$ cat config.mk
export PLATFORM = asap7
export DESIGN_NAME = registro_temp
export DESIGN_NICKNAME = d
export VERILOG_FILES = /design/src/rtl/registro_temp.sv
export SDC_FILE = /design/constraint.sdc
export NUM_CORES = 1
export LEC_CHECK = 0
export ABC_AREA = 1
export ABC_CLOCK_PERIOD_IN_PS = 644
export BUFFER_PORTS_ARGS = -buffer_cell BUFx2_ASAP7_75t_R
export CAP_MARGIN = 20
export CORE_UTILIZATION = 60
export CORNER = TC
export DETAILED_ROUTE_END_ITERATION = 10
export GPL_TIMING_DRIVEN = 0
export PLACE_DENSITY_LB_ADDON = 0.08
export SLEW_MARGIN = 20
export SYNTH_ARGS = -nofsm -noshare
export SYNTH_HDL_FRONTEND = slang
export SYNTH_SLANG_ARGS = --single-unit
$ cat constraint.sdc
# times in ps, capacitances in fF
create_clock -name clk -period 644 [get_ports clk]
set_input_delay 32.2 -clock clk [delete_from_list [all_inputs] [get_ports clk]]
set_output_delay 32.2 -clock clk [all_outputs]
set_load 3 [all_outputs]
$ cat src/rtl/registro_temp.sv
// Temperature front end: accepts sensor samples, averages the last four and
// tracks how long the average has stayed outside the normal band.
module registro_temp #(
    parameter logic signed [10:0] TEMP_BAJO    = 11'sd180,
    parameter logic signed [10:0] TEMP_ALTO    = 11'sd250,
    parameter logic signed [10:0] TEMP_RESET   = 11'sd215,
    parameter logic signed [10:0] CODIGO_ERROR = 11'sh400
) (
    input  logic               clk,
    input  logic               rst,
    input  logic               sensor_valid,
    input  logic signed [10:0] sensor_dato,
    output logic               sensor_ready,
    output logic signed [10:0] temp_registrado,
    output logic [2:0]         contador_fuera_rango,
    output logic               fuera_rango,
    output logic               dato_nuevo,
    output logic               error_sensor
);

    typedef enum logic [1:0] {INICIO, ESPERA, CALC} estado_t;
    typedef enum logic [1:0] {NONE, COLD, HOT} lado_t;

    estado_t estado, estado_sig;
    lado_t   lado, lado_sig;

    logic signed [10:0] w0, w1, w2, w3;
    logic signed [12:0] suma, media13;
    logic signed [10:0] media;
    logic [2:0]         contador_sig;
    logic               aceptar, es_error;

    assign sensor_ready = !rst && (estado != CALC);
    assign aceptar      = sensor_valid && sensor_ready;
    assign es_error     = (sensor_dato == CODIGO_ERROR);

    // Sum of four 11-bit values needs 13 bits; the shift floors toward -inf
    assign suma    = {{2{w0[10]}}, w0} + {{2{w1[10]}}, w1}
                   + {{2{w2[10]}}, w2} + {{2{w3[10]}}, w3};
    assign media13 = suma >>> 2;
    assign media   = media13[10:0];

    always_ff @(posedge clk) begin
        if (rst) estado <= INICIO;
        else     estado <= estado_sig;
    end

    always_comb begin
        estado_sig   = estado;
        lado_sig     = lado;
        contador_sig = contador_fuera_rango;
        case (estado)
            INICIO, ESPERA: begin
                if (aceptar && !es_error) estado_sig = CALC;
            end
            CALC: begin
                estado_sig = ESPERA;
                if (media < TEMP_BAJO) begin
                    lado_sig = COLD;
                    if (lado != COLD)
                        contador_sig = 3'd1;
                    else if (contador_fuera_rango != 3'd7)
                        contador_sig = contador_fuera_rango + 3'd1;
                end else if (media > TEMP_ALTO) begin
                    lado_sig = HOT;
                    if (lado != HOT)
                        contador_sig = 3'd1;
                    else if (contador_fuera_rango != 3'd7)
                        contador_sig = contador_fuera_rango + 3'd1;
                end else begin
                    lado_sig     = NONE;
                    contador_sig = 3'd0;
                end
            end
            default: estado_sig = INICIO;
        endcase
    end

    always_ff @(posedge clk) begin
        if (rst) begin
            w0                   <= '0;
            w1                   <= '0;
            w2                   <= '0;
            w3                   <= '0;
            lado                 <= NONE;
            temp_registrado      <= TEMP_RESET;
            contador_fuera_rango <= 3'd0;
            fuera_rango          <= 1'b0;
            dato_nuevo           <= 1'b0;
            error_sensor         <= 1'b0;
        end else begin
            dato_nuevo   <= 1'b0;
            error_sensor <= aceptar && es_error;
            // The first good sample fills the whole window so the average starts at it
            if (aceptar && !es_error) begin
                if (estado == INICIO) begin
                    w0 <= sensor_dato;
                    w1 <= sensor_dato;
                    w2 <= sensor_dato;
                    w3 <= sensor_dato;
                end else begin
                    w3 <= w2;
                    w2 <= w1;
                    w1 <= w0;
                    w0 <= sensor_dato;
                end
            end
            if (estado == CALC) begin
                temp_registrado      <= media;
                contador_fuera_rango <= contador_sig;
                lado                 <= lado_sig;
                fuera_rango          <= (lado_sig != NONE);
                dato_nuevo           <= 1'b1;
            end
        end
    end

endmodule

Word level (Yosys, flattened, before mapping)
Index checks and enable logic that the tools add are counted.
- order comparisons: 2
- equal/unequal tests: 8
- reduce and logical (&&, ||, !) cells: 9
- mux-type cells: 14
- add/sub/neg operators: 4
- operators with widths (kind ; count):
    $mux 11 ; 3
    $mux 3 ; 5
    $add 12x11->13 ; 1
    $add 13x13->13 ; 1
    $add 11x11->12 ; 1
    $eq 11x11->1 const B ; 1
    $gt 11x9->1 const B ; 1
    $lt 11x9->1 const B ; 1
    $mux 2 ; 4
    $ne 2x2->1 const B ; 3
    $logic_and 1x1->1 ; 4
    $pmux 2 s2 ; 1
    $add 3x1->3 const B ; 1
    $ne 3x3->1 const B ; 1
    $eq 2x1->1 const B ; 1
    $eq 2x2->1 const B ; 1
    $logic_not 1->1 ; 2
    $logic_not 2->1 ; 1
    $ne 2x1->1 const B ; 1
    $reduce_bool 2->1 ; 1
    $reduce_or 2->1 ; 1
    $mux 1 ; 1
- output and inout bits: 18
- logic and storage cells: 48
- input bits: 14
- register bits: 65

Logic depth before layout (Yosys ltp)
Gate-level depths: netlist of run 1.
- depth after elaboration: 8
- depth in mapped cells: 19
- mapped depth without buffers: 19

Least setup slack after synthesis of run 1
Ideal clock, no wire load.
- kind: register -> register
- from: register w1[1]
- to: register contador_fuera_rango[0]
- stages on the path, launching flop included: 19
- buffers on the path: 0
- library setup time: 20.5 ps
- clock period less this slack: 521.5 ps
- path slack: 122.5 ps
- data required time: 623.5 ps
- arrival: 501.0 ps
- cells stage by stage: DFFHQNx1 INVx1 FAx1 INVx1 FAx1 INVx1 NAND2x1 OR2x2 FAx1 INVx1 NOR3x1 OAI21x1 NAND3x1 NAND2x2 NOR2x2 OAI21x1 AOI21x1 OAI21x1 NAND2x2
- longest elaborated chain between the ends: 6
- elaborated cells between the ends (all ways): 7
- classes of those cells: add/sub: 3; order compare: 2; mux: 2
- RTL lines (what ; line ; source):
    start: declaration ; 27 ; logic signed [10:0] w0, w1, w2, w3;
    start signal: assignment ; 98 ; w1 <= sensor_dato;
    start signal: assignment ; 104 ; w1 <= w0;
    $add 11x11->12 (*) ; 38 ; assign suma = {{2{w0[10]}}, w0} + {{2{w1[10]}}, w1}
    $add 12x11->13 (*) ; 39 ; + {{2{w2[10]}}, w2} + {{2{w3[10]}}, w3};
    $add 13x13->13 (*) ; 39 ;
    $gt 11x9->1 ; 64 ; end else if (media > TEMP_ALTO) begin
    $mux 3 ; 64 ;
    $mux 3 (*) ; 58 ; if (media < TEMP_BAJO) begin
    end signal: assignment ; 110 ; contador_fuera_rango <= contador_sig;
    end: declaration ; 15 ; output logic [2:0] contador_fuera_rango,
Every way passes the cells marked *; elsewhere a longest branch is shown, timed or not.
A chain may end at the register's enable or synchronous reset.

Worst setup path in the final report of run 1
- from: register w1[2]
- to: register contador_fuera_rango[0]
Same word-level chain as after synthesis.

==> results.md, run 1 <==
- Synth cell types: 33
- I/O pins: 32
- Area added between synthesis and finish: 12.2%
- Postcts setup bufs: 0
- CTS tree: built
- Max Slew Vio Count: 0
- Row Count: 38
- Register area share after synthesis: 29.1%
- Max capacitance violation total: 0
- Worst reg2reg setup slack: roughly 60 ps
- Post-Syn Area: 65.1 um^2
- Actual slew at the worst max-slew pin: 169 ps
- Htree depth: 3
- Avg Inst Size Synth: 0.121 um^2
- Worst min path class: in2reg
- #FFs+latches synth: 65
- Die H: 12.4 um
- Nets: ~630
- Status: complete, no violations
- Cell family with most CP delay: adder cells
- Vias in the first global route: 4,077
- Core Box Area: 106 um^2
- Slew margin rel.: a little under half
- LEAKAGE: about 60 nW
- Crit path max fanout: 4
- Post-DRT Antenna Nets: 0
- Max stage delay on crit path: around 110 ps
- Tot GR Track Use: 9.42%
- Startpoint Class: flop
- Ant. Diodes: 0
- Clock root cell: BUFx2
- Kind of critical path: reg2reg
- Total CTS buffers: 9
- Initial Util: between 60% and 70%
- Ys Warns: 1
- Hold Startpoint: sensor_dato[10]
- First DRT Iteration DRCs: between 100 and 150
- First-pass iteration count of the detailed router: 4
- Post-DR wirelength/cell: 1.64 um
- Worst Hold Path Cells: 4
- Worst EP required: 695 ps
- Clock transition at the registers of the reported paths: 37 ps
- CTS Sinks: 65
- Synthesized Nets: 574
- Cell Chain, Critical Path: INVx1 -> FAx1 -> INVx1 -> FAx1 -> FAx1 -> INVx1 -> NOR3x1 -> OAI21x1 -> NAND3x1 -> NAND2x2 -> NOR2x2 -> OAI21x1 -> AOI21x1 -> OAI21x1 -> NAND2x2
- Endpoints failing hold: 0
- CTS Buffer Depth: 2
- Clock skew: 6.54 ps
- Pwr dens: between 5000 and 6000 nW/um^2
- Peak VDD IR: 0.00268 V
- Commonest non-fill, non-tap cell in the layout: INVx1
- Final wirelength: ~1.1 mm
- Filler instances: 586
- Slowest cell on crit path: FAx1
- HPWL after DPL: 901 um
- F_max: 1710 MHz
- Post-synth top flop: DFFHQNx1
- First-pass GRT wire length: 1.86 mm
- Final cycle utilization of the critical path: 90.6%
- Routed via count: 4,353
- Min Tclk post-route: 584 ps
- IO Port Bufs: 30
- Most frequent cells in the layout: INVx1, BUFx2, DFFHQNx1
- DP Worst Slack: 69.6 ps
- CP Capture Type: flop
- DIE AREA: 154 um^2
- Share of layout cells above drive strength 1: around 32%
- Tot Pwr: 0.427 mW
- Worst Path Buf+Inv: 3
- Setup TNS: 0 ps
- FFs w/ async S/R, synth: 0%
- Die Width: 12.4 um
- Reg2reg start: w1[2]$_SDFFE_PP0P_
- GP Congestion: 0.507
- WP data arrival: 635 ps
- RSZ-0062 raised after global routing: no
- FF-to-FF End: contador_fuera_rango[0]$_SDFFE_PP0P_
- Largest net degree at the start of global routing: 12
- Grt ovf: 0
- Clock insertion delay at the later pin of the skew report: around 66 ps
- Fin worst setup slack: 60.3 ps
- Final setup vio count: 0
- Vias per cell: between 6 and 7
- Worst Hold End: w0[10]$_SDFFE_PP0P_
- Synth Instances: 539
- Register-to-Register Path Depth: 15
- DRC violations left: 0
==> where the power goes <==
part           switching [mW]  total [mW]  internal [mW]  leakage (nW)
logic                   0.112       0.183         0.0709          42.1
registers             0.00615       0.136          0.130          14.5
clock network          0.0456       0.108         0.0625          2.94
==> cells in the mapped netlist (3+ instances only) <==
library cell  number  share of area (%)
AND2x2            10                1.3
AND3x1             4               0.54
AO21x1            41                5.5
AO22x1             3               0.60
AO32x1             3               0.54
AOI21x1           55                9.8
AOI22x1            8                1.8
BUFx2             20                2.2
BUFx6f             3               0.67
DFFHQNx1          65                 29
FAx1              21                6.6
INVx1            111                7.5
INVx2              6               0.54
NAND2x1           30                4.0
NAND2x2            8                1.8
NAND3x1           10                2.5
NOR2x1            20                2.7
NOR2x2             8                1.8
NOR3x1             5                1.2
OA21x2            56                8.8
OAI21x1           26                4.7
XNOR2x2            3               0.74
XOR2x2            10                2.5
==> area by class of cell <==
type / count / area [um^2] / area share [%]
clock inverters: 1 / 0.0729 / 0.0998
plain buffers: 24 / 1.98 / 2.71
flip-flops and latches: 65 / 19.0 / 25.9
multi-input cells: 332 / 38.9 / 53.3
inverters: 118 / 5.28 / 7.22
well taps: 76 / 2.22 / 3.03
repair buffers: 48 / 3.50 / 4.79
clock buffers: 15 / 2.13 / 2.91
==> worst max-delay path by stage <==
stage | startpoint | end | slack, ps | cells past startpoint
6_report | w1[2]$_SDFFE_PP0P_ | contador_fuera_rango[0]$_SDFFE_PP0P_ | 60 | 15
5_1_grt | w1[2]$_SDFFE_PP0P_ | contador_fuera_rango[0]$_SDFFE_PP0P_ | 39 | 15
4_1_cts | w1[2]$_SDFFE_PP0P_ | contador_fuera_rango[0]$_SDFFE_PP0P_ | 65 | 15
3_5_place_dp | w1[2]$_SDFFE_PP0P_ | contador_fuera_rango[0]$_SDFFE_PP0P_ | 70 | 15
3_3_place_gp | w1[2]$_SDFFE_PP0P_ | contador_fuera_rango[0]$_SDFFE_PP0P_ | 74 | 15
2_1_floorplan | w1[1]$_SDFFE_PP0P_ | contador_fuera_rango[0]$_SDFFE_PP0P_ | 123 | 18
==> through the flow <==
step	utilization [%]	hold slack (ps)	cell area (um^2)	cells
5_1_grt	68.7	0.722	73.1	679
3_5_place_dp	65.4	53.1	69.5	645
6_report	68.7	5.46	73.1	679
2_1_floorplan	-	43.0	65.1	539
3_3_place_gp	65.4	52.7	69.5	645
4_1_cts	68.1	0.609	72.5	671
==> metal layers <==
layer / vias to the layer above / track usage (%) / wire length (um)
M6: 0 / 0 / 0
M3: 143 / 19.5 / 587
M2: 2397 / 21.2 / 430
M1: 1788 / - / -
M5: 0 / 2.15 / 21
M4: 25 / 3.00 / 74
M7: - / 0 / 0
==> worst min-delay path: cells and delay by family <==
kind,cells,cell delay [ps]
buffers and inverters,2,29
AO/OA/AOI/OAI,2,29
==> registers in the layout, summed over array words and instances, names as in the netlist <==
name                  cells
temp_registrado          11
w0                       11
w1                       11
w2                       11
w3                       11
contador_fuera_rango      3
estado                    2
lado                      2
dato_nuevo                1
error_sensor              1
fuera_rango               1
==> cell families after synthesis <==
family,count (synthesis),share of synthesized area (%)
AO/OA/AOI/OAI,193,31.9
XOR/XNOR,17,4.27
adder cells (fa/ha/maj),22,6.78
buffers and inverters,142,11.1
flip-flops,65,29.1
AND/OR/NAND/NOR,100,16.8
==> repair_timing <==
item / CTS / global route
setup endpoints to repair: 0 / 0
gates resized for setup: 0 / 0
hold buffers: 10 / 8
endpoints found under the hold margin: 10 / 8
(Power assumes the default switching activity.)
==> inputs of run 2 (changes only) <==
==> constraint.sdc (replaced) <==
# times in ps, capacitances in fF
create_clock -name clk -period 644 [get_ports clk]
set_input_delay 96.6 -clock clk [delete_from_list [all_inputs] [get_ports clk]]
set_output_delay 96.6 -clock clk [all_outputs]
set_load 3 [all_outputs]
==> results.md, run 2 (synthesis results as in run 1) <==
- Routed via count: 4,219 (-3.1%)
- Kind of critical path: reg2reg
- Reg2reg start: w1[2]$_SDFFE_PP0P_
- CP startpoint: w1[2]$_SDFFE_PP0P_
- I/O pins: 32 (unchanged)
- Row Count: 38 (unchanged)
- Max capacitance violation total: 0 (unchanged)
- Startpoint Class: flop
- Final wirelength: 1.09 mm (-2.2%)
- Post-DRT Antenna Nets: 0 (unchanged)
- Grt ovf: 0 (unchanged)
- First-pass GRT wire length: 1.84 mm (-1.3%)
- Post-CTS sizing: 0 (unchanged)
- Worst EP required: 695 ps (about the same)
- CTS Sinks: 65 (unchanged)
- Post-DR wirelength/cell: 1.65 um (+0.51%)
- Area added between synthesis and finish: 10.1%
- Actual slew at the worst max-slew pin: 169 ps (+0.0132 ps)
- Hold Startpoint: w3[4]$_SDFFE_PP0P_
- F_max: 1720 MHz (+0.40%)
- Pwr dens: 5920 nW/um^2 (+1.4%)
- Power Internal: 0.262 mW (-0.52%)
- Share of layout cells above drive strength 1: 30.1% (-2.1 points)
- LEAKAGE: 58.3 nW (-2.1%)
- Tot Pwr: 0.425 mW (-0.45%)
- CP Capture Type: flop
- Initial Util: 61.2% (unchanged)
- CTS Buffer Depth: 2 (unchanged)
- WL M3: 568 um (-3.2%)
- DRC violations left: 0 (unchanged)
- Die Width: 12.4 um (unchanged)
- Routed wl M4: 79 um (+6.8%)
- Clock transition at the registers of the reported paths: 37 ps (about the same)
- Clock power share: 25.4% (about the same)
- Slew margin rel.: 47.1% (about the same)
- First-pass iteration count of the detailed router: 3 (-1)
- Most frequent cells in the layout: INVx1, DFFHQNx1, BUFx2
- Min Tclk post-route: 581 ps (-2.35 ps)
- GP Congestion: 0.507 (unchanged)
- Comb pwr share: 42.6% (-0.3 points)
- M2 wire length: 422 um (-1.9%)
- Top sig layer: M5
- Final cycle utilization of the critical path: 90.3% (-0.36 points)
- CTS tree: built
- First DRT Iteration DRCs: 133 (+3.1%)
- Postcts setup bufs: 0 (unchanged)
- Clock insertion delay at the later pin of the skew report: 66 ps (about the same)
- Largest net degree at the start of global routing: 12 (unchanged)
- DIE AREA: 154 um^2 (unchanged)
- Tot GR Track Use: 9.31% (-0.12 points)
- Commonest non-fill, non-tap cell in the layout: INVx1
- Sw frac: 38.4% (+0.046 points)
- Worst min path class: reg2reg
- Peak VDD IR: 0.00268 V (-0.11%)
- Max Slew Vio Count: 0 (unchanged)
- IO Port Bufs: 30 (unchanged)
- Vias in the first global route: 4,014 (-1.5%)
- Crit path max fanout: 4 (unchanged)
- Final setup vio count: 0 (unchanged)
- DP Worst Slack: 69.6 ps (unchanged)
- Clock skew: 6.29 ps (-0.247 ps)
- Total CTS buffers: 9 (unchanged)
- Core Box Area: 106 um^2 (unchanged)
- Die H: 12.4 um (unchanged)
- RSZ-0062 raised after global routing: no
- WP data arrival: 632 ps (-2 ps)
- Clock root cell: BUFx2
- Psw: 0.163 mW (-0.33%)
- Setup TNS: 0 ps (unchanged)
- HPWL after DPL: 901 um (unchanged)
- Endpoints failing hold: 0 (unchanged)
- Vias per cell: 6.38 (-0.44%)
- Nets: 615 (-2.8%)
- Ant. Diodes: 0 (unchanged)
- Htree depth: 3 (unchanged)
- Fin worst setup slack: 62.7 ps (+2.35 ps)
- # hold bufs at CTS: 0 (-10)
- Share of power burned in registers: 32.0% (+0.2 points)
- Status: complete, no violations
## run 2: changes by cell type in the layout (fill, tap and decap cells not counted)
| cell | change |
|---|---|
| BUFx2 | -18 |
## run 2: layout make-up
type / instances / area [um^2]
Buffer: 24 / 1.98
Clock buffer: 15 / 2.13
Clock inverter: 1 / 0.0729
Fill cell: 607 / 34.6
Inverter: 118 / 5.28
Multi-Input combinational cell: 332 / 38.9
Sequential cell: 65 / 19.0
Tap cell: 76 / 2.22
Timing Repair Buffer: 30 / 2.19
## run 2: power groups by stage
stage / combinational [mW] / sequential [mW] / clock, mW
after CTS: 0.182 / 0.136 / 0.109
final: 0.181 / 0.136 / 0.108
after detailed placement: 0.182 / 0.141 / 0
after floorplan: 0.164 / 0.141 / 0
after global routing: 0.190 / 0.136 / 0.113
after global placement: 0.180 / 0.141 / 0
## run 2: metrics by stage
stage / cell area, um^2 / cells / utilization (%) / hold slack (ps)
floorplan: 65.1 / 539 / - / 51.4
global placement: 69.5 / 645 / 65.4 / 52.7
detailed placement: 69.5 / 645 / 65.4 / 53.1
CTS: 71.7 / 661 / 67.4 / 50.0
global route: 71.7 / 661 / 67.4 / 45.4
finish: 71.7 / 661 / 67.4 / 50.9
## run 2: layer usage
metal  track usage [%]  vias to the layer above
M1                   -                     1753
M2                21.0                     2305
M3                19.2                      144
M4                3.08                       17
M5                2.01                        0
M6                   0                        0
M7                   0                        -
## run 2: worst paths after layout
path / end / slack (ps) / depth (start not counted)
min reg2reg: w3[4]$_SDFFE_PP0P_ / 51 / 1
max: contador_fuera_rango[0]$_SDFFE_PP0P_ / 63 / 15
min: w3[4]$_SDFFE_PP0P_ / 51 / 1
max reg2reg: contador_fuera_rango[0]$_SDFFE_PP0P_ / 63 / 15
## run 2: critical path: stages, from the launching register on
cell	delay, ps
DFFHQNx1	67
INVx1	22
FAx1	46
INVx1	20
FAx1	111
FAx1	60
INVx1	41
NOR3x1	36
OAI21x1	18
NAND3x1	21
NAND2x2	14
NOR2x2	21
OAI21x1	17
AOI21x1	29
OAI21x1	24
NAND2x2	16
==> inputs of run 3 (changes only) <==
Settings changed: ABC_CLOCK_PERIOD_IN_PS 644 to 510, CORE_UTILIZATION 60 to 55, TNS_END_PERCENT set to 5.
Clock period 644 ps to 510 ps, I/O delays scaled along.
==> results.md, run 3 (synthesis results as in run 1) <==
- HPWL after DPL: 926 um (+2.7%)
- Die H: 12.9 um (+3.7%)
- GP Congestion: 0.514 (+1.5%)
- Tot GR Track Use: 8.93% (-0.38 points)
- Slew margin rel.: 68.9% (+22 points)
- Core Box Area: 117 um^2 (+10%)
- Cell Chain, Critical Path: INVx1 -> FAx1 -> INVx1 -> FAx1 -> BUFx3 -> BUFx3 -> INVx1 -> NAND2x1 -> OAI21x1 -> AOI21x1 -> OAI21x1 -> XOR2x2 -> INVx2 -> AOI21x1 -> OAI21x1 -> AOI21x1 -> OAI21x1 -> NAND2x2
- Register-to-Register Path Depth: 18 (+3)
- Cell family with most CP delay: compound AO/OA/AOI/OAI gates
- Clock transition at the registers of the reported paths: 24 ps (-13 ps)
- DP Worst Slack: -63.6 ps (-133 ps)
- CTS Sinks: 65 (unchanged)
- Post-DR wirelength/cell: 1.64 um (-0.65%)
- Row Count: 40 (+5.3%)
- Worst path most repeated cell: OAI21x1
- CP Capture Type: flop
- Htree depth: 3 (unchanged)
- Routed via count: 4,332 (+2.7%)
- # hold bufs at CTS: 0 (unchanged)
- Clock root cell: BUFx4
- Peak VDD IR: 0.00448 V (+67%)
- Die Width: 12.9 um (+3.7%)
- Total CTS buffers: 9 (unchanged)
- CP Depth: 18 (+3)
- Ant. Diodes: 0 (unchanged)
- Commonest non-fill, non-tap cell in the layout: INVx1
- Initial Util: 55.6% (-5.7 points)
- Vias per cell: 6.27 (-1.8%)
- Clock insertion delay at the later pin of the skew report: 65 ps (about the same)
- IO Port Bufs: 30 (unchanged)
- I/O pins: 32 (unchanged)
- Largest net degree at the start of global routing: 13 (+1)
- First DRT Iteration DRCs: 101 (-24%)
- CTS tree: built
- Final core occ: 63.9% (-3.6 points)
- Crit path max fanout: 5 (+1)
- F_max: 1980 MHz (+15%)
- RSZ-0062 raised after global routing: yes
- Hold Startpoint: sensor_dato[4]
- Max Slew Vio Count: 0 (unchanged)
- Startpoint Class: flop
- Fin Hold WS: 36.4 ps (-14.5 ps)
- Worst reg2reg setup slack: 5 ps (-58 ps)
- Worst min path class: in2reg
- Worst Hold End: w0[4]$_SDFFE_PP0P_
- Area added between synthesis and finish: 15.0%
- CTS Buffer Depth: 2 (unchanged)
- Status: complete, no violations
- Clock skew: 4.44 ps (-1.85 ps)
- LEAKAGE: 63.6 nW (+9.1%)
- Slowest cell on crit path: DFFHQNx1
- Fin worst setup slack: 5.02 ps (-57.7 ps)
- Worst Hold Path Cells: 2 (+1)
- Endpoints failing hold: 0 (unchanged)
- Post-DRT Antenna Nets: 0 (unchanged)
- Reg2reg start: w2[2]$_SDFFE_PP0P_
- Worst Path Buf+Inv: 6 (+3)
- Pwr dens: 7840 nW/um^2 (+32%)
- Nets: 641 (+4.2%)
- Most frequent cells in the layout: INVx1, DFFHQNx1, OA21x2
- First-pass GRT wire length: 1.91 mm (+3.8%)
- Final setup vio count: 0 (unchanged)
- Vias in the first global route: 4,218 (+5.1%)
- Final wirelength: 1.13 mm (+3.9%)
- Share of layout cells above drive strength 1: 33.9% (+3.8 points)
- FF-to-FF End: contador_fuera_rango[0]$_SDFFE_PP0P_
- Grt ovf: 0 (unchanged)
- WP data arrival: 556 ps (-76 ps)
- Final cycle utilization of the critical path: 99.0% (+8.7 points)
- Kind of critical path: reg2reg
- First-pass iteration count of the detailed router: 4 (+1)
- Worst EP required: 561 ps (-134 ps)
- Tot Pwr: 0.587 mW (+38%)
- Actual slew at the worst max-slew pin: 99.6 ps (-69.5 ps)
- Max stage delay on crit path: 62 ps (-49 ps)
- Multi-input gate area: 38.9 um^2 (unchanged)
- Filler instances: 659 (+8.6%)
- Max capacitance violation total: 0 (unchanged)
- DRC violations left: 0 (unchanged)
- DIE AREA: 166 um^2 (+7.6%)
- Reg area: 19.0 um^2 (unchanged)
- Min Tclk post-route: 505 ps (-76.3 ps)
run 3: cell count changes in the layout (fill, tap and decap cells not counted):
cell | before | now
BUFx4 | 0 | 9
BUFx3 | 1 | 26
INVx1 | 111 | 106
BUFx2 | 60 | 50
INVx2 | 6 | 11
BUFx4f | 1 | 0
BUFx24 | 2 | 3
BUFx6f | 3 | 4
INVx5 | 0 | 1
run 3: worst max path at each step:
| stage | from | endpoint |
|---|---|---|
| after global placement | w1[2]$_SDFFE_PP0P_ | contador_fuera_rango[0]$_SDFFE_PP0P_ |
| after detailed placement | w1[2]$_SDFFE_PP0P_ | contador_fuera_rango[0]$_SDFFE_PP0P_ |
| after global routing | w1[1]$_SDFFE_PP0P_ | contador_fuera_rango[0]$_SDFFE_PP0P_ |
| after CTS | w0[5]$_SDFFE_PP0P_ | contador_fuera_rango[0]$_SDFFE_PP0P_ |
| after floorplan | w1[1]$_SDFFE_PP0P_ | contador_fuera_rango[0]$_SDFFE_PP0P_ |
| final | w2[2]$_SDFFE_PP0P_ | contador_fuera_rango[0]$_SDFFE_PP0P_ |
run 3: metal layers:
metal / track usage (%) / routed length [um]
M2: 19.6 / 457
M3: 18.7 / 584
M4: 2.22 / 61
M5: 2.82 / 26
M6: 0 / 0
M7: 0 / 0
run 3: final cells by class:
type,count,area share (%)
inverters,118,7.15
clock inverters,2,0.234
clock buffers,14,3.52
repair buffers,56,6.04
flip-flops and latches,65,25.3
plain buffers,24,2.65
well taps,80,3.12
multi-input cells,332,52.0
run 3: worst register-to-register path, delay by kind of cell, from the launching register on:
kind	cells	stage delay (ps)
buf+inv	6	109
compound gates	7	141
flops	1	62
xor+xnor	1	49
simple gates	2	28
fa+ha+maj	2	103
run 3: through the flow:
step	instances	TNS (ps)	cell area, um^2
6_report	691	0	74.9
5_1_grt	691	-80.1	74.9
3_3_place_gp	649	-296	69.7
4_1_cts	686	0	74.4
3_5_place_dp	649	-310	69.7
2_1_floorplan	539	-21.5	65.1
run 3: what timing repair did:
action	4_1_cts	5_1_grt
pin swaps	13	12
setup endpoints to repair	6	5
setup buffers	21	5
resized for setup	2	3
run 3: report_power, final:
part	leakage, nW	switching (mW)	internal (mW)	total, mW
registers	14.5	0.00749	0.164	0.172
clock network	4.04	0.0609	0.108	0.169
logic	45.0	0.145	0.101	0.246
